===== src/rtl/text_console_writer_if.sv =====
// text_console_writer_if: byte-input handshake, character-RAM CPU port and cursor status.
interface text_console_writer_if;
    logic        in_valid;
    logic        in_ready;
    logic [7:0]  in_char;
    logic [7:0]  in_attr;
    logic [15:0] ram_addr;
    logic        ram_we;
    logic        ram_oe;
    logic [15:0] ram_dataOut;
    logic [15:0] ram_dataIn;
    logic [7:0]  cursor_col;
    logic [6:0]  cursor_row;
    logic        busy;

    modport master (
        output in_valid, in_char, in_attr, ram_dataIn,
        input  in_ready, ram_addr, ram_we, ram_oe, ram_dataOut, cursor_col, cursor_row, busy
    );
    modport slave (
        input  in_valid, in_char, in_attr, ram_dataIn,
        output in_ready, ram_addr, ram_we, ram_oe, ram_dataOut, cursor_col, cursor_row, busy
    );
endinterface


===== src/rtl/text_console_writer.sv =====
// text_console_writer: turns a character byte stream into character-RAM writes,
// tracking a cursor with CR/LF/BS/FF handling, line wrap, scroll and clear.
module text_console_writer #(
    parameter int         N_COL      = 240,
    parameter int         N_ROW      = 67,
    parameter logic [7:0] CLEAR_ATTR = 8'h07
) (
    input logic                   cpu_clk,
    input logic                   rst_n,
    text_console_writer_if.slave  bus
);
    typedef enum logic [2:0] {CLEAR, IDLE, PUT, SCROLL_RD, SCROLL_WR, SCROLL_BLANK} state_t;

    localparam logic [15:0] W_COL     = 16'(N_COL);
    localparam logic [15:0] LAST_CELL = 16'(N_COL * N_ROW - 1);
    localparam logic [15:0] LAST_BASE = 16'((N_ROW - 1) * N_COL);
    localparam logic [15:0] BLANK     = {CLEAR_ATTR, 8'h20};
    localparam logic [7:0]  LAST_COL  = 8'(N_COL - 1);
    localparam logic [6:0]  LAST_ROW  = 7'(N_ROW - 1);

    state_t      r_state;
    logic [15:0] r_addr, r_data, r_base;
    logic        r_we, r_oe, r_copy, r_ready, r_busy, r_scroll;
    logic [7:0]  r_col;
    logic [6:0]  r_row;
    logic        w_take;
    logic [15:0] w_cell;

    assign w_take = bus.in_valid && r_ready;
    assign w_cell = r_base + {8'd0, r_col};

    always_ff @(posedge cpu_clk or negedge rst_n) begin
        if (!rst_n) begin
            r_state  <= CLEAR;
            r_addr   <= '0;
            r_data   <= '0;
            r_base   <= '0;
            r_we     <= 1'b0;
            r_oe     <= 1'b0;
            r_copy   <= 1'b0;
            r_ready  <= 1'b0;
            r_busy   <= 1'b1;
            r_scroll <= 1'b0;
            r_col    <= '0;
            r_row    <= '0;
        end else begin
            case (r_state)
                // r_we low here only on the first cycle after reset
                CLEAR: begin
                    r_data <= BLANK;
                    if (!r_we) begin
                        r_we   <= 1'b1;
                        r_addr <= '0;
                    end else if (r_addr == LAST_CELL) begin
                        r_we    <= 1'b0;
                        r_ready <= 1'b1;
                        r_busy  <= 1'b0;
                        r_state <= IDLE;
                    end else
                        r_addr <= r_addr + 16'd1;
                end
                IDLE: if (w_take) begin
                    case (bus.in_char)
                        8'h0D: r_col <= '0;
                        8'h0A: begin
                            r_col <= '0;
                            if (r_row != LAST_ROW) begin
                                r_row  <= r_row + 7'd1;
                                r_base <= r_base + W_COL;
                            end else begin
                                r_oe    <= 1'b1;
                                r_addr  <= W_COL;
                                r_ready <= 1'b0;
                                r_busy  <= 1'b1;
                                r_state <= SCROLL_RD;
                            end
                        end
                        8'h08: if (r_col != 8'd0) begin
                            r_col    <= r_col - 8'd1;
                            r_addr   <= w_cell - 16'd1;
                            r_data   <= BLANK;
                            r_we     <= 1'b1;
                            r_scroll <= 1'b0;
                            r_ready  <= 1'b0;
                            r_busy   <= 1'b1;
                            r_state  <= PUT;
                        end
                        8'h0C: begin
                            r_col   <= '0;
                            r_row   <= '0;
                            r_base  <= '0;
                            r_addr  <= '0;
                            r_data  <= BLANK;
                            r_we    <= 1'b1;
                            r_ready <= 1'b0;
                            r_busy  <= 1'b1;
                            r_state <= CLEAR;
                        end
                        default: begin
                            r_addr   <= w_cell;
                            r_data   <= {bus.in_attr, bus.in_char};
                            r_we     <= 1'b1;
                            r_ready  <= 1'b0;
                            r_busy   <= 1'b1;
                            r_state  <= PUT;
                            r_scroll <= (r_col == LAST_COL) && (r_row == LAST_ROW);
                            r_col    <= (r_col == LAST_COL) ? 8'd0 : r_col + 8'd1;
                            if (r_col == LAST_COL && r_row != LAST_ROW) begin
                                r_row  <= r_row + 7'd1;
                                r_base <= r_base + W_COL;
                            end
                        end
                    endcase
                end
                PUT: begin
                    r_we <= 1'b0;
                    if (r_scroll) begin
                        r_oe    <= 1'b1;
                        r_addr  <= W_COL;
                        r_state <= SCROLL_RD;
                    end else begin
                        r_ready <= 1'b1;
                        r_busy  <= 1'b0;
                        r_state <= IDLE;
                    end
                end
                // write data bypasses straight from the RAM read register while r_copy is set
                SCROLL_RD: begin
                    r_oe    <= 1'b0;
                    r_we    <= 1'b1;
                    r_copy  <= 1'b1;
                    r_addr  <= r_addr - W_COL;
                    r_state <= SCROLL_WR;
                end
                SCROLL_WR: begin
                    r_copy <= 1'b0;
                    if (r_addr == LAST_BASE - 16'd1) begin
                        r_addr  <= LAST_BASE;
                        r_data  <= BLANK;
                        r_state <= SCROLL_BLANK;
                    end else begin
                        r_we    <= 1'b0;
                        r_oe    <= 1'b1;
                        r_addr  <= r_addr + W_COL + 16'd1;
                        r_state <= SCROLL_RD;
                    end
                end
                SCROLL_BLANK: if (r_addr == LAST_CELL) begin
                    r_we    <= 1'b0;
                    r_ready <= 1'b1;
                    r_busy  <= 1'b0;
                    r_state <= IDLE;
                end else
                    r_addr <= r_addr + 16'd1;
                default: r_state <= CLEAR;
            endcase
        end
    end

    assign bus.in_ready    = r_ready;
    assign bus.busy        = r_busy;
    assign bus.ram_addr    = r_addr;
    assign bus.ram_we      = r_we;
    assign bus.ram_oe      = r_oe;
    assign bus.ram_dataOut = r_copy ? bus.ram_dataIn : r_data;
    assign bus.cursor_col  = r_col;
    assign bus.cursor_row  = r_row;
endmodule


===== src/flat_wrapper.sv =====
// flat-port wrapper written by rule: the top's interface ports become plain ports
module text_console_writer_flat 
#(
    parameter int         N_COL      = 240,
    parameter int         N_ROW      = 67,
    parameter logic [7:0] CLEAR_ATTR = 8'h07
)
  (cpu_clk, rst_n, bus_in_valid, bus_in_char, bus_in_attr, bus_ram_dataIn, bus_in_ready, bus_ram_addr, bus_ram_we, bus_ram_oe, bus_ram_dataOut, bus_cursor_col, bus_cursor_row, bus_busy);
  text_console_writer_if bus_i ();
  input logic cpu_clk;
  input logic rst_n;
  input wire logic [$bits(bus_i.in_valid)-1:0] bus_in_valid;
  input wire logic [$bits(bus_i.in_char)-1:0] bus_in_char;
  input wire logic [$bits(bus_i.in_attr)-1:0] bus_in_attr;
  input wire logic [$bits(bus_i.ram_dataIn)-1:0] bus_ram_dataIn;
  output wire logic [$bits(bus_i.in_ready)-1:0] bus_in_ready;
  output wire logic [$bits(bus_i.ram_addr)-1:0] bus_ram_addr;
  output wire logic [$bits(bus_i.ram_we)-1:0] bus_ram_we;
  output wire logic [$bits(bus_i.ram_oe)-1:0] bus_ram_oe;
  output wire logic [$bits(bus_i.ram_dataOut)-1:0] bus_ram_dataOut;
  output wire logic [$bits(bus_i.cursor_col)-1:0] bus_cursor_col;
  output wire logic [$bits(bus_i.cursor_row)-1:0] bus_cursor_row;
  output wire logic [$bits(bus_i.busy)-1:0] bus_busy;
  assign bus_i.in_valid = bus_in_valid;
  assign bus_i.in_char = bus_in_char;
  assign bus_i.in_attr = bus_in_attr;
  assign bus_i.ram_dataIn = bus_ram_dataIn;
  assign bus_in_ready = bus_i.in_ready;
  assign bus_ram_addr = bus_i.ram_addr;
  assign bus_ram_we = bus_i.ram_we;
  assign bus_ram_oe = bus_i.ram_oe;
  assign bus_ram_dataOut = bus_i.ram_dataOut;
  assign bus_cursor_col = bus_i.cursor_col;
  assign bus_cursor_row = bus_i.cursor_row;
  assign bus_busy = bus_i.busy;
  text_console_writer #(.N_COL(N_COL), .N_ROW(N_ROW), .CLEAR_ATTR(CLEAR_ATTR)) u_core (.cpu_clk(cpu_clk), .rst_n(rst_n), .bus(bus_i));
endmodule

===== config.mk =====
export PLATFORM = ihp-sg13g2
export DESIGN_NAME = text_console_writer_flat
export DESIGN_NICKNAME = d
export VERILOG_FILES = /design/src/rtl/text_console_writer_if.sv /design/src/rtl/text_console_writer.sv /design/src/flat_wrapper.sv
export SDC_FILE = /design/constraint.sdc
export NUM_CORES = 1
export LEC_CHECK = 0
export ABC_AREA = 1
export BUFFER_PORTS_ARGS = -buffer_cell sg13g2_buf_2
export CAP_MARGIN = 20
export CORE_MARGIN = 22
export CORE_UTILIZATION = 23
export DETAILED_ROUTE_END_ITERATION = 8
export GPL_TIMING_DRIVEN = 0
export HOLD_SLACK_MARGIN = 0.06
export MAX_ROUTING_LAYER = Metal4
export SETUP_SLACK_MARGIN = 0.15
export SLEW_MARGIN = 20
export SYNTH_ARGS = -nofsm -noshare
export SYNTH_HDL_FRONTEND = slang
export SYNTH_SLANG_ARGS = --single-unit

===== constraint.sdc =====
create_clock -name cpu_clk -period 3.4 [get_ports cpu_clk]
set_input_delay 0.68 -clock cpu_clk [delete_from_list [all_inputs] [get_ports cpu_clk]]
set_output_delay 0.68 -clock cpu_clk [all_outputs]
set_load 0.05 [all_outputs]

===== ihp-sg13g2_excerpts/config.mk =====
# Excerpt of ihp-sg13g2/config.mk
# A value set with ?= is a default, which the design's own settings replace.
export DONT_USE_CELLS += \
sg13g2_lgcp_1 \
sg13g2_sighold \
sg13g2_slgcp_1 \
sg13g2_dfrbp_2
export IO_PLACER_V ?= Metal2
export IO_PLACER_H ?= Metal3
export CORE_MARGIN ?= 17.5
export PLACE_DENSITY ?= 0.65
export MIN_ROUTING_LAYER    ?= Metal2
export MAX_ROUTING_LAYER    ?= Metal5

===== ihp-sg13g2_excerpts/tech.lef =====
# Excerpt of ihp-sg13g2/lef/sg13g2_tech.lef
LAYER Metal1
  TYPE ROUTING ;
  DIRECTION HORIZONTAL ;
  PITCH 0.42 ;
  WIDTH 0.16 ;
END Metal1
LAYER Metal2
  TYPE ROUTING ;
  DIRECTION VERTICAL ;
  PITCH 0.48 ;
  WIDTH 0.20 ;
END Metal2
LAYER Metal3
  TYPE ROUTING ;
  DIRECTION HORIZONTAL ;
  PITCH 0.42 ;
  WIDTH 0.20 ;
END Metal3
LAYER Metal4
  TYPE ROUTING ;
  DIRECTION VERTICAL ;
  PITCH 0.48 ;
  WIDTH 0.20 ;
END Metal4
LAYER Metal5
  TYPE ROUTING ;
  DIRECTION HORIZONTAL ;
  PITCH 0.42 ;
  WIDTH 0.20 ;
END Metal5
# Excerpt of ihp-sg13g2/lef/sg13g2_stdcell.lef
SITE CoreSite
  CLASS CORE ;
  SIZE 0.48 BY 3.78 ;
END CoreSite

===== ihp-sg13g2_excerpts/setRC.tcl =====
# Excerpt of ihp-sg13g2/setRC.tcl
# Resistance in kohm and capacitance in pF, per um of wire. Final timing uses extracted values instead.
set_layer_rc -layer Metal2 -resistance 2.53519E-03 -capacitance 1.69121E-04
set_layer_rc -layer Metal3 -resistance 1.54329E-03 -capacitance 1.82832E-04
set_layer_rc -layer Metal4 -resistance 6.31424E-04 -capacitance 1.66454E-04
set_layer_rc -layer Metal5 -resistance 6.84051E-04 -capacitance 8.57431E-05
set_wire_rc -signal -resistance 2.07259E-03 -capacitance 1.73072E-04
set_wire_rc -clock -resistance 2.48603E-03 -capacitance 1.44812E-04

===== ihp-sg13g2_excerpts/cells.lib =====
/* Parts of the Liberty data used for synthesis and timing (excerpt, values as in the source).
   Cells: for some kinds of gate, the type with the most total area after synthesis (run 1). Some
   cells of the worst setup path after synthesis (run 1) are included. Some of that path's arcs have
   their delay table, with only the index points near the path's slews and loads. Other cells,
   attributes and tables are omitted. */
/* ihp-sg13g2/lib/sg13g2_stdcell_typ_1p20V_25C.lib */
library (sg13g2_stdcell_typ_1p20V_25C) {
  delay_model : table_lookup;
  capacitive_load_unit (1,pf);
  leakage_power_unit : "1pW";
  time_unit : "1ns";
  voltage_unit : "1V";
  input_threshold_pct_fall : 50;
  input_threshold_pct_rise : 50;
  nom_temperature : 25;
  nom_voltage : 1.2;
  output_threshold_pct_fall : 50;
  output_threshold_pct_rise : 50;
  slew_lower_threshold_pct_fall : 20;
  slew_lower_threshold_pct_rise : 20;
  slew_upper_threshold_pct_fall : 80;
  slew_upper_threshold_pct_rise : 80;
  operating_conditions (sg13g2_stdcell_typ_1p20V_25C) {
    process : 1;
    temperature : 25;
    voltage : 1.2;
  }
  lu_table_template (TIMING_DELAY_7x7ds1) {
    variable_1 : input_net_transition;
    variable_2 : total_output_net_capacitance;
  }
  cell (sg13g2_and2_1) {
    area : 9.072;
    pin (X) {
      direction : "output";
      function : "(A*B)";
      timing () {
        related_pin : "A";
        timing_sense : positive_unate;
        timing_type : combinational;
        cell_rise (TIMING_DELAY_7x7ds1) {
          index_1 ("0.0186, 0.0966, 0.174, 0.3294");
          index_2 ("0.001, 0.0234");
          values ( \
            "0.0662975, 0.135082", \
            "0.0984872, 0.168245", \
            "0.119611, 0.190195", \
            "0.149466, 0.222967" \
          );
        }
      }
    }
    pin (A) {
      direction : "input";
      capacitance : 0.00254256;
    }
    pin (B) {
      direction : "input";
      capacitance : 0.00253612;
    }
  }
  cell (sg13g2_dfrbpq_1) {
    area : 48.9888;
    cell_leakage_power : 510.516;
    pin (Q) {
      direction : "output";
      function : "IQ";
    }
    pin (CLK) {
      direction : "input";
      capacitance : 0.00276968;
    }
    pin (D) {
      direction : "input";
      capacitance : 0.00141962;
    }
    pin (RESET_B) {
      direction : "input";
      capacitance : 0.00508666;
    }
    ff (IQ,IQN) {
      clear : "RESET_B'";
      clocked_on : "CLK";
      next_state : "D";
    }
  }
  cell (sg13g2_inv_1) {
    area : 5.4432;
    pin (Y) {
      direction : "output";
      function : "!(A)";
      timing () {
        related_pin : "A";
        timing_sense : negative_unate;
        timing_type : combinational;
        cell_fall (TIMING_DELAY_7x7ds1) {
          index_1 ("0.0186, 0.0966, 0.174");
          index_2 ("0.001, 0.0234");
          values ( \
            "0.0198838, 0.0721482", \
            "0.0396842, 0.11785", \
            "0.0504068, 0.151895" \
          );
        }
      }
    }
    pin (A) {
      direction : "input";
      capacitance : 0.00286745;
    }
  }
  cell (sg13g2_inv_2) {
    area : 7.2576;
    pin (Y) {
      direction : "output";
      function : "!(A)";
      timing () {
        related_pin : "A";
        timing_sense : negative_unate;
        timing_type : combinational;
        cell_rise (TIMING_DELAY_7x7ds1) {
          index_1 ("0.0186, 0.0966");
          index_2 ("0.001, 0.0468, 0.078");
          values ( \
            "0.0178818, 0.0843021, 0.127549", \
            "0.0336635, 0.126716, 0.171697" \
          );
        }
      }
    }
    pin (A) {
      direction : "input";
      capacitance : 0.00567488;
    }
  }
  cell (sg13g2_nand2_1) {
    area : 7.2576;
    cell_leakage_power : 81.2456;
    pin (Y) {
      direction : "output";
      function : "!(A*B)";
      timing () {
        related_pin : "B";
        timing_sense : negative_unate;
        timing_type : combinational;
        cell_rise (TIMING_DELAY_7x7ds1) {
          index_1 ("0.0186, 0.0966");
          index_2 ("0.001, 0.0234");
          values ( \
            "0.0264791, 0.090237", \
            "0.0522366, 0.133473" \
          );
        }
      }
    }
    pin (A) {
      direction : "input";
      capacitance : 0.00288593;
    }
    pin (B) {
      direction : "input";
      capacitance : 0.00297812;
    }
  }
  cell (sg13g2_nand2_2) {
    area : 10.8864;
    pin (Y) {
      direction : "output";
      function : "!(A*B)";
      timing () {
        related_pin : "A";
        timing_sense : negative_unate;
        timing_type : combinational;
        cell_fall (TIMING_DELAY_7x7ds1) {
          index_1 ("0.0186, 0.0966");
          index_2 ("0.001, 0.0468");
          values ( \
            "0.027759, 0.128487", \
            "0.0486642, 0.169885" \
          );
        }
      }
    }
    pin (A) {
      direction : "input";
      capacitance : 0.00559162;
    }
    pin (B) {
      direction : "input";
      capacitance : 0.00571313;
    }
  }
  cell (sg13g2_nor3_1) {
    area : 9.072;
    pin (Y) {
      direction : "output";
      function : "!(A+B+C)";
      timing () {
        related_pin : "C";
        timing_sense : negative_unate;
        timing_type : combinational;
        cell_rise (TIMING_DELAY_7x7ds1) {
          index_1 ("0.0186, 0.0966");
          index_2 ("0.001, 0.0234, 0.039");
          values ( \
            "0.05497, 0.255903, 0.392517", \
            "0.079928, 0.28532, 0.42247" \
          );
        }
      }
    }
    pin (A) {
      direction : "input";
      capacitance : 0.00301098;
    }
    pin (B) {
      direction : "input";
      capacitance : 0.00302226;
    }
    pin (C) {
      direction : "input";
      capacitance : 0.00289876;
    }
  }
  cell (sg13g2_nor3_2) {
    area : 16.3296;
    pin (Y) {
      direction : "output";
      function : "!(A+B+C)";
      timing () {
        related_pin : "C";
        timing_sense : negative_unate;
        timing_type : combinational;
        cell_rise (TIMING_DELAY_7x7ds1) {
          index_1 ("0.0186, 0.0966, 0.174");
          index_2 ("0.001, 0.0468");
          values ( \
            "0.0462979, 0.253526", \
            "0.0695274, 0.282839", \
            "0.0837911, 0.313448" \
          );
        }
      }
    }
    pin (A) {
      direction : "input";
      capacitance : 0.00575969;
    }
    pin (B) {
      direction : "input";
      capacitance : 0.0057518;
    }
    pin (C) {
      direction : "input";
      capacitance : 0.00557185;
    }
  }
  cell (sg13g2_o21ai_1) {
    area : 9.072;
    cell_leakage_power : 126.64;
    pin (Y) {
      direction : "output";
      function : "!((A1+A2)*B1)";
    }
    pin (A1) {
      direction : "input";
      capacitance : 0.00337155;
    }
    pin (A2) {
      direction : "input";
      capacitance : 0.0033406;
    }
    pin (B1) {
      direction : "input";
      capacitance : 0.00320963;
    }
  }
}

The excerpt's cells in the synthesized netlist (run 1)
{"cell": "dfrbpq_1", "n": 68, "total_area_um2": 3331.2}
{"cell": "nand2_1", "n": 135, "total_area_um2": 979.8}
{"cell": "o21ai_1", "n": 90, "total_area_um2": 816.5}
{"cell": "inv_1", "n": 113, "total_area_um2": 615.1}
{"cell": "nor3_1", "n": 25, "total_area_um2": 226.8}
{"cell": "nand2_2", "n": 18, "total_area_um2": 196.0}
{"cell": "inv_2", "n": 13, "total_area_um2": 94.3}
{"cell": "nor3_2", "n": 4, "total_area_um2": 65.3}
{"cell": "and2_1", "n": 4, "total_area_um2": 36.3}
{"cell": "types not in the excerpt (24)", "n": 318, "total_area_um2": 3013.4}
{"cell": "all cells", "n": 788, "total_area_um2": 9374.7}

Cell delays on the worst setup path before layout (run 1)
No wires, ideal clock.
{"block": "synth_path_start", "path_kind": "input port to flip-flop", "input_arrival_ns": 0.6800}
{"cell": "inv_1", "arc": "A to Y", "edge_in_out": "rise to fall", "in_slew_ns": 0.0000, "load_pF": 0.0054, "arc_delay_ns": 0.0242, "t_out_ns": 0.7042}
{"cell": "nor3_2", "arc": "C to Y", "edge_in_out": "fall to rise", "in_slew_ns": 0.0196, "load_pF": 0.0029, "arc_delay_ns": 0.0553, "t_out_ns": 0.7595}
{"cell": "nand2_1", "arc": "A to Y", "edge_in_out": "rise to fall", "in_slew_ns": 0.0551, "load_pF": 0.0083, "arc_delay_ns": 0.0742, "t_out_ns": 0.8337}
{"cell": "inv_1", "arc": "A to Y", "edge_in_out": "fall to rise", "in_slew_ns": 0.0641, "load_pF": 0.0029, "arc_delay_ns": 0.0385, "t_out_ns": 0.8722}
{"cell": "nand2_1", "arc": "A to Y", "edge_in_out": "rise to fall", "in_slew_ns": 0.0296, "load_pF": 0.0113, "arc_delay_ns": 0.0778, "t_out_ns": 0.9500}
{"cell": "inv_2", "arc": "A to Y", "edge_in_out": "fall to rise", "in_slew_ns": 0.0766, "load_pF": 0.0146, "arc_delay_ns": 0.0551, "t_out_ns": 1.0052}
{"cell": "nand2_2", "arc": "A to Y", "edge_in_out": "rise to fall", "in_slew_ns": 0.0467, "load_pF": 0.0261, "arc_delay_ns": 0.0946, "t_out_ns": 1.0997}
{"cell": "inv_2", "arc": "A to Y", "edge_in_out": "fall to rise", "in_slew_ns": 0.0909, "load_pF": 0.0177, "arc_delay_ns": 0.0657, "t_out_ns": 1.1655}
{"cell": "nor2_1", "arc": "B to Y", "edge_in_out": "rise to fall", "in_slew_ns": 0.0549, "load_pF": 0.0082, "arc_delay_ns": 0.0523, "t_out_ns": 1.2177}
{"cell": "nand2_1", "arc": "B to Y", "edge_in_out": "fall to rise", "in_slew_ns": 0.0547, "load_pF": 0.0060, "arc_delay_ns": 0.0543, "t_out_ns": 1.2720}
{"cell": "nand2_2", "arc": "B to Y", "edge_in_out": "rise to fall", "in_slew_ns": 0.0466, "load_pF": 0.0218, "arc_delay_ns": 0.0896, "t_out_ns": 1.3616}
{"cell": "nor4_2", "arc": "D to Y", "edge_in_out": "fall to rise", "in_slew_ns": 0.0970, "load_pF": 0.0111, "arc_delay_ns": 0.1480, "t_out_ns": 1.5096}
{"cell": "and2_1", "arc": "A to X", "edge_in_out": "rise to rise", "in_slew_ns": 0.1597, "load_pF": 0.0060, "arc_delay_ns": 0.1313, "t_out_ns": 1.6409}
{"cell": "nor2_1", "arc": "B to Y", "edge_in_out": "rise to fall", "in_slew_ns": 0.0438, "load_pF": 0.0028, "arc_delay_ns": 0.0337, "t_out_ns": 1.6746}
{"cell": "nor3_1", "arc": "C to Y", "edge_in_out": "fall to rise", "in_slew_ns": 0.0608, "load_pF": 0.0014, "arc_delay_ns": 0.0722, "t_out_ns": 1.7468}
{"block": "synth_capture", "arrival_time_ns": 1.7468, "t_required_ns": 3.2697, "path_slack_ns": 1.5229}

==> reports/metrics.cfg, run 1 <==
[layout]
layout_commonest_cell = nand2_1
fin_util_pct = 27.7
synthToLayoutAreaGrowth_pct = 19.2
fin_area_um2 = 11200
drive_gt1_share_pct = 18.8
finalNonFillerCells = 932
diodes = 0
nNetsFinal = 957
final_cell_mix = nand2_1, inv_1, nor2_1

[floorplanning]
fp.coreArea_um2 = 40400
initial_core_util_pct = 23.2
die_h_um = 246
rows = 53
ios = 86
taps = 0
dieArea_um2 = 60500
die_w_um = 246

[grt]
track_usage_pct = 7.27
grt_pass1_wl_um = 36800
grt_max_degree = 17
grt_pass1_vias = 5633
antenna_found_initial = 0
overflow = 0

[logic_synthesis]
synth_nets = 823
synth_seq_area_share_pct = 35.5
synth_area_um2 = 9380
synth-seq-cells = 68
netlist_instances = 788
yosysUniqueCellTypes = 33
yosysWarnings = 1
synth_flop_cell = dfrbpq_1
synth.avg_cell_area_um2 = 11.9

[power]
power_mw = 4.96
power_density_nw_per_um2 = 444
p_leak_nw = 1870
vdd_drop_max_uv = 5440

[sta]
period_share_pct = 64.7
fin_setup_tns_ns = 0
whs_ns = 0.295
max_slew_margin_pct = 84.3
fin_crit_ns = 2.20
timing.final.ws_setup_ns = 1.20
tightest_slew_ns = 0.393
hold_viol = 0
finalClockSkew_ns = 0.00493
slew_violations = 0
drv_fanout = 1
clock.fmax_ghz = 0.455
grt_setup_unrepaired = no
setup_viol = 0

[outcome]
status = complete, but fails checks
violations = fanout limit

[worst_setup_path]
end_kind = flip-flop
worst_setup_path_start_kind = primary input
worstSetupPathType = primary input to flip-flop
cp_data_arrival_time_ns = 2.36
critPathRequiredTime_ns = 3.56
crit_fanout = 8

[cts]
cts.sinks = 68
clkTransAtPathRegs_ns = 0.03
cts_tree = done
postCtsHoldBufs = 0
cts_root_buf = buf_8
h-tree-depth = 4
clk_latency_ns = 0.30
cts_buffers = 17
cts_setup_buffers = 0
cts_max_path_buffers = 2
cts_resized = 0

[drt]
drt-total-wl_um = 23900
wirelength_metal2_um = 12800
vias = 5577
dr.pass1.iters = 4
wl_metal4_um = 1010
wl_per_cell_um = 25.6
drc_errors = 0
drt-initial-drc-count = 270
drt-vias-per-instance = 5.98
ant_nets = 0
wl_metal3_um = 10100

[flow_run]
cap_viol_max_count = 0

[placement]
io_buffers = 85
place_area_um2 = 10400
placedCellCount = 903
place_ws_ns = 0.925
dp_hpwl_um = 19600
place.gp.congestion = 0.616

[worst_hold_path]
min_path_type = flip-flop to flip-flop

[registers in the layout (all words and copies together) (netlist names)]
register	cells
u_core.bus.busy	1
u_core.bus.cursor_col	8
u_core.bus.cursor_row	7
u_core.bus.in_ready	1
u_core.bus.ram_addr	16
u_core.bus.ram_oe	1
u_core.bus.ram_we	1
u_core.r_base	12
u_core.r_copy	1
u_core.r_data	16
u_core.r_scroll	1
u_core.r_state	3
[where the power goes]
part / internal (mW) / switching, mW
clock network: 0.714 / 0.301
registers: 1.49 / 0.129
logic: 0.729 / 1.60
[per-layer routing]
layer   global-route usage (%)  vias up  share of wire (%)
Metal1                       -     2902                  -
Metal2                    13.2     2521                 53
Metal3                    8.14      154                 42
Metal4                   0.250        0                4.2
Metal5                       -        -                  0
[synthesized netlist by cell type (7+ instances only)]
cell type	number	area share, %
nor2b_1	7	0.68
buf_1	8	0.62
nand2_2	18	2.1
dfrbpq_1	68	36
nand4_1	10	1.2
nor2_1	104	8.1
buf_2	11	1.1
nand3_1	49	4.7
xnor2_1	18	2.8
nor3_1	25	2.4
inv_1	113	6.6
o21ai_1	90	8.7
nor2_2	15	1.7
a22oi_1	9	1.0
inv_2	13	1.0
a21oi_1	43	4.2
nand2_1	135	10
nor4_1	12	1.4
[worst max-delay path, cell delays in order]
cell and delay, ns:
buf_2 0.06, inv_1 0.04, nor3_2 0.06, nand2_1 0.12, nor2_2 0.16, inv_1 0.12, nor2_1 0.18, inv_1 0.10
nor2_1 0.09, nor4_1 0.07, nand2_2 0.11, buf_2 0.12, buf_1 0.18, nor2_2 0.14, nor3_1 0.12
[cells by family (layout without fill, tap and decap cells)]
logic type / Yosys count / count (layout) / share of synthesized area, %
simple gates: 399 / 399 / 35.9
mux: 1 / 1 / 0.194
compound gates: 152 / 152 / 15.4
flops: 68 / 68 / 35.5
buf+inv: 149 / 293 / 10.0
xor+xnor: 19 / 19 / 2.94
[worst paths after layout]
check	cells after the start	startpoint	end	slack (ns)
worst max-delay path	15	bus_in_char[3]	u_core.bus.cursor_row[3]	1.20
worst min-delay path	2	u_core.bus.ram_oe	u_core.bus.ram_oe	0.29
worst max register to register	13	u_core.r_state[0]	u_core.bus.cursor_row[3]	1.25
min in group asynchronous	3	rst_n	u_core.bus.cursor_col[4]	0.92
worst min register to register	2	u_core.bus.ram_oe	u_core.bus.ram_oe	0.29
max in group asynchronous	5	rst_n	u_core.r_scroll	2.00
[layout make-up]
cell class              count  area (um2)
flip-flops and latches     68        3330
fillers                  2827       29200
plain buffers              22         220
clock inverters            12        65.3
multi-input cells         571        5100
repair buffers            115         989
clock buffers              17         749
inverters                 127         720
Note: power is estimated with default switching activity, not from simulation.
==> run 2, diff against run 1 <==
==> constraint.sdc (replaced) <==
create_clock -name cpu_clk -period 1.9 [get_ports cpu_clk]
set_input_delay 0.38 -clock cpu_clk [delete_from_list [all_inputs] [get_ports cpu_clk]]
set_output_delay 0.38 -clock cpu_clk [all_outputs]
set_load 0.05 [all_outputs]
==> reports/metrics.cfg, run 2 (synthesized netlist as in run 1, its figures left out) <==
[cts]
cts_buffers = 17  ; unchanged
cts.sinks = 68  ; unchanged
clkTransAtPathRegs_ns = 0.03  ; about the same
h-tree-depth = 4  ; unchanged
cts_tree = done
cts_root_buf = buf_8
cts_max_path_buffers = 2  ; unchanged
clk_latency_ns = 0.30  ; about the same

[sta]
tightest_slew_ns = 0.326  ; -0.0675 ns
slew_violations = 0  ; unchanged
grt_setup_unrepaired = yes
finalClockSkew_ns = 0.00402  ; -0.000911 ns
fin_crit_ns = 1.69
setup_viol = 0  ; unchanged
clock.fmax_ghz = 0.591
max_slew_margin_pct = 87.0  ; +2.7 points
period_share_pct = 89.0
drv_fanout = 1  ; unchanged
hold_viol = 0  ; unchanged

[placement]
io_buffers = 85  ; unchanged
place_area_um2 = 10400  ; unchanged
dp_hpwl_um = 19600  ; unchanged
place.gp.congestion = 0.616  ; unchanged

[floorplanning]
ios = 86  ; unchanged
die_h_um = 246  ; unchanged
initial_core_util_pct = 23.2  ; unchanged
die_w_um = 246  ; unchanged
taps = 0  ; unchanged
rows = 53  ; unchanged
dieArea_um2 = 60500  ; unchanged
fp.coreArea_um2 = 40400  ; unchanged

[worst_setup_path]
worstSetupPathType = flip-flop to flip-flop
worst_setup_path_start_kind = flip-flop
crit_fanout = 7  ; -1
reg2reg_setup_slack_ns = 0.21  ; -1.04 ns
cp_data_arrival_time_ns = 1.87  ; -0.49 ns
end_kind = flip-flop
critPathRequiredTime_ns = 2.08  ; -1.48 ns

[outcome]
violations = fanout limit
status = complete, but fails checks

[grt]
grt_pass1_vias = 5735  ; +1.8%
overflow = 0  ; unchanged
grt_max_degree = 17  ; unchanged
track_usage_pct = 7.44  ; +0.17 points
antenna_found_initial = 0  ; unchanged
grt_pass1_wl_um = 37700  ; +2.4%

[layout]
synthToLayoutAreaGrowth_pct = 29.1
nNetsFinal = 1030  ; +7.6%
fin_area_um2 = 12100  ; +8.3%
num-fill-cells = 2790  ; -1.3%
drive_gt1_share_pct = 24.9  ; +6.1 points
layout_commonest_cell = inv_1
diodes = 0  ; unchanged
final_cell_mix = inv_1, nand2_1, buf_2

[power]
power_density_nw_per_um2 = 777  ; +75%
power_mw = 9.41  ; +90%
vdd_drop_max_uv = 27000  ; +400%
p_leak_nw = 1820  ; -2.5%

[drt]
vias = 5924  ; +6.2%
drt-initial-drc-count = 335  ; +24%
drc_errors = 0  ; unchanged
dr.pass1.iters = 4  ; unchanged
drt-total-wl_um = 25300  ; +6.0%
wl_per_cell_um = 25.2  ; -1.7%
drt-vias-per-instance = 5.89  ; -1.5%
ant_nets = 0  ; unchanged

[flow_run]
cap_viol_max_count = 0  ; unchanged

[worst_hold_path]
min_path_type = primary input to flip-flop

## run 2: cell types whose count changed in the layout (fill, tap and decap cells not counted), sizes merged
cell / before / now
buf: 154 / 227
## run 2: layer usage
metal | wire length [um] | track usage [%] | share of wire [%]
Metal5 | 0 | - | 0
Metal4 | 1320 | 0.222 | 5.2
Metal3 | 10400 | 8.24 | 41
Metal2 | 13600 | 13.6 | 54
## run 2: path summary, 6_finish.rpt
check / start / end / cells past startpoint
setup / recovery: u_core.bus.ram_addr[7] / u_core.bus.ram_addr[15] / 14
min in group asynchronous: rst_n / u_core.bus.cursor_col[4] / 3
hold / removal: bus_in_attr[6] / u_core.r_data[14] / 3
max in group asynchronous: rst_n / u_core.bus.ram_addr[2] / 5
hold reg to reg: u_core.bus.ram_oe / u_core.bus.ram_oe / 2
setup reg to reg: u_core.bus.ram_addr[7] / u_core.bus.ram_addr[15] / 14
## run 2: metrics by stage
step,utilization [%],hold WS [ns],std cells,setup TNS [ns],worst slack [ns]
after floorplan,-,0.268,788,0,0.232
after global placement,25.1,0.285,873,-2.47,-0.140
after detailed placement,25.7,0.290,903,-7.17,-0.275
after CTS,28.5,0.229,955,0,0.134
after global routing,30.0,0.225,1005,0,0.0792
final,30.0,0.254,1005,0,0.209
## run 2: final cells by class
| type | count | area [um2] | area share (%) |
|---|---|---|---|
| multi-input combinational | 571 | 5310 | 43.9 |
| sequential | 68 | 3350 | 27.6 |
| buffer | 22 | 241 | 1.99 |
| timing repair buffer | 188 | 1660 | 13.7 |
| clock buffer | 17 | 749 | 6.19 |
| inverter | 127 | 729 | 6.02 |
| clock inverter | 12 | 65.3 | 0.539 |
## run 2: report_power, final
group / total (mW) / switching, mW / internal, mW
Clock: 1.82 / 0.542 / 1.28
Sequential: 2.92 / 0.238 / 2.68
Combinational: 4.67 / 3.03 / 1.63
Total: 9.41 / 3.81 / 5.59
## run 2: critical path: stages, from the launching register on
cell      delay (ns)
dfrbpq_1        0.25
nand2_1         0.12
o21ai_1         0.15
nor2_2          0.12
nand3_1         0.19
nor3_2          0.17
and2_1          0.15
nor2_1          0.04
nand2b_1        0.09
nand2_1         0.04
nand2_1         0.05
nor2b_1         0.07
nand2_1         0.07
nor2b_2         0.06
nor2b_2         0.03
## run 2: timing repair
item,CTS,global route
endpoints found under the setup margin,62,58
pin swaps,14,38
setup buffers,23,50
endpoints found under the hold margin,0,0
hold buffers,0,0
resized for setup,31,56
==> run 3, diff against run 2 <==
==> constraint.sdc (replaced) <==
create_clock -name cpu_clk -period 1.9 [get_ports cpu_clk]
set_input_delay 0.285 -clock cpu_clk [delete_from_list [all_inputs] [get_ports cpu_clk]]
set_output_delay 0.285 -clock cpu_clk [all_outputs]
set_load 0.05 [all_outputs]
==> reports/metrics.cfg, run 3 (synthesized netlist as in run 1, its figures left out) <==
[worst_setup_path]
crit_fanout = 7  ; unchanged
slowest_delay_ns = 0.25  ; about the same
critPathRequiredTime_ns = 2.08  ; about the same
crit_buf_inv = 0  ; unchanged
crit_slowest_cell = dfrbpq_1
worstSetupPathType = flip-flop to flip-flop
cp_top_family = simple AND/OR/NAND/NOR gates
worst_setup_path_start_kind = flip-flop
end_kind = flip-flop
path_cells = nand2_1 > o21ai_1 > nor2_2 > nand3_1 > nor3_2 > and2_1 > nor2_1 > nand2b_1 > nand2_1 > nand2_1 > nor2b_1 > nand2_1 > nor2b_2 > nor2b_2
worst_path_most_repeated_cell = nand2_1
cp_data_arrival_time_ns = 1.88  ; about the same

[layout]
final_cell_mix = inv_1, nand2_1, buf_2
nNetsFinal = 1027  ; -0.29%
finalNonFillerCells = 1002  ; -0.30%
fin_util_pct = 29.9  ; -0.081 points
num-fill-cells = 2787  ; -0.11%
diodes = 0  ; unchanged
layout_commonest_cell = inv_1
synthToLayoutAreaGrowth_pct = 28.8
drive_gt1_share_pct = 24.8  ; -0.13 points
fin_area_um2 = 12100  ; -0.27%

[sta]
setup_viol = 0  ; unchanged
tightest_slew_ns = 0.322  ; -0.00377 ns
slew_violations = 0  ; unchanged
hold_viol = 0  ; unchanged
finalClockSkew_ns = 0.00387  ; -0.000147 ns
fin_crit_ns = 1.70  ; +0.00449 ns
clock.fmax_ghz = 0.590  ; -0.26%
grt_setup_unrepaired = yes
drv_fanout = 1  ; unchanged
fin_setup_tns_ns = 0  ; unchanged
whs_ns = 0.159  ; -0.0947 ns
period_share_pct = 89.2  ; +0.24 points
timing.final.ws_setup_ns = 0.205  ; -0.00449 ns
max_slew_margin_pct = 87.2  ; +0.15 points

[drt]
wl_metal3_um = 10400  ; -0.23%
drt-total-wl_um = 25300  ; -0.25%
ant_nets = 0  ; unchanged
drc_errors = 0  ; unchanged
wl_metal4_um = 1210  ; -8.2%
wl_per_cell_um = 25.2  ; about the same
drt-vias-per-instance = 5.92  ; +0.37%
vias = 5928  ; +0.068%
dr.pass1.iters = 5  ; +1
wirelength_metal2_um = 13700  ; +0.50%
drt-initial-drc-count = 340  ; +1.5%

[floorplanning]
rows = 53  ; unchanged
dieArea_um2 = 60500  ; unchanged
fp.coreArea_um2 = 40400  ; unchanged
die_w_um = 246  ; unchanged
ios = 86  ; unchanged
die_h_um = 246  ; unchanged
taps = 0  ; unchanged
initial_core_util_pct = 23.2  ; unchanged

[power]
p_sw_mw = 3.81  ; about the same
comb_power_share_pct = 49.6  ; about the same
vdd_drop_max_uv = 24900  ; -7.9%
power_density_nw_per_um2 = 779  ; +0.30%
p_leak_nw = 1820  ; +0.13%
p_seq_share_pct = 31.0  ; about the same
internal_power_mw = 5.59  ; about the same
power_mw = 9.41  ; about the same
power_switching_share_pct = 40.5  ; about the same
pwr-share-clk_pct = 19.4  ; about the same

[cts]
cts_buffers = 17  ; unchanged
cts.sinks = 68  ; unchanged
cts_max_path_buffers = 2  ; unchanged
clk_latency_ns = 0.30  ; about the same
postCtsHoldBufs = 0  ; unchanged
clkTransAtPathRegs_ns = 0.03  ; about the same
h-tree-depth = 4  ; unchanged
cts_tree = done
cts_root_buf = buf_8

[grt]
grt_pass1_wl_um = 37700  ; about the same
track_usage_pct = 7.43  ; about the same
grtUsagemetal3_pct = 8.24  ; unchanged
use_metal4_pct = 0.222  ; unchanged
antenna_found_initial = 0  ; unchanged
gr-usage-metal2_pct = 13.6  ; -0.021 points
grt_max_degree = 17  ; unchanged
top_usage_layer = Metal2
overflow = 0  ; unchanged
grt_pass1_vias = 5730  ; -0.087%

[placement]
dp_hpwl_um = 19600  ; unchanged
place_ws_ns = -0.250  ; +0.0253 ns
place_area_um2 = 10400  ; unchanged
place.gp.congestion = 0.616  ; unchanged
io_buffers = 85  ; unchanged
placedCellCount = 903  ; unchanged

[flow_run]
cap_viol_max_count = 0  ; unchanged

[outcome]
status = complete, but fails checks
violations = fanout limit

[worst_hold_path]
min_path_type = primary input to flip-flop

## run 3: cell types whose count changed in the layout (fill, tap and decap cells not counted)
cell | before | now
nor4_1 | 6 | 7
buf_1 | 88 | 84
nor4_2 | 7 | 6
nand2_1 | 119 | 121
nand2_2 | 34 | 32
buf_4 | 13 | 14
## run 3: repair_timing
item / in CTS / in global routing
setup endpoints to repair: 62 / 59
setup buffers: 22 / 48
resized for setup: 29 / 56
pin swaps: 13 / 40
## run 3: worst register-to-register path, delay by kind of cell, from the launching register on
family / cells / stage delay (ns)
AND/OR/NAND/NOR: 13 / 1.20
AO/OA/AOI/OAI: 1 / 0.15
flip-flops: 1 / 0.25
## run 3: worst paths after layout
path | start | slack, ns | cells past startpoint | to
min reg2reg | u_core.bus.ram_oe | 0.29 | 2 | u_core.bus.ram_oe
max | u_core.bus.ram_addr[7] | 0.20 | 14 | u_core.bus.ram_addr[15]
min | bus_in_attr[6] | 0.16 | 3 | u_core.r_data[14]
min in group asynchronous | rst_n | 0.55 | 3 | u_core.r_base[7]
max reg2reg | u_core.bus.ram_addr[7] | 0.20 | 14 | u_core.bus.ram_addr[15]
max in group asynchronous | rst_n | 0.86 | 5 | u_core.bus.ram_addr[2]
## run 3: power by group through the flow
stage,sequential [mW],combinational [mW],clock [mW]
5_1_grt,2.96,5.13,1.91
3_3_place_gp,2.91,4.01,0
3_5_place_dp,2.91,4.18,0
2_1_floorplan,3.28,2.54,0
4_1_cts,2.91,4.31,1.85
6_report,2.92,4.67,1.82
## run 3: metal layers
layer   up-vias  part of all wire (%)
Metal1     3030                     -
Metal4        0                   4.8
Metal3      190                    41
Metal2     2708                    54
Metal5        -                     0
## run 3: area by class of cell
| class | instances | area [um2] | area share [%] |
|---|---|---|---|
| Inverter | 127 | 729 | 6.04 |
| Multi-Input combinational cell | 571 | 5300 | 43.9 |
| Clock buffer | 17 | 749 | 6.21 |
| Timing Repair Buffer | 185 | 1650 | 13.6 |
| Buffer | 22 | 241 | 2.00 |
| Clock inverter | 12 | 65.3 | 0.541 |
| Sequential cell | 68 | 3350 | 27.7 |
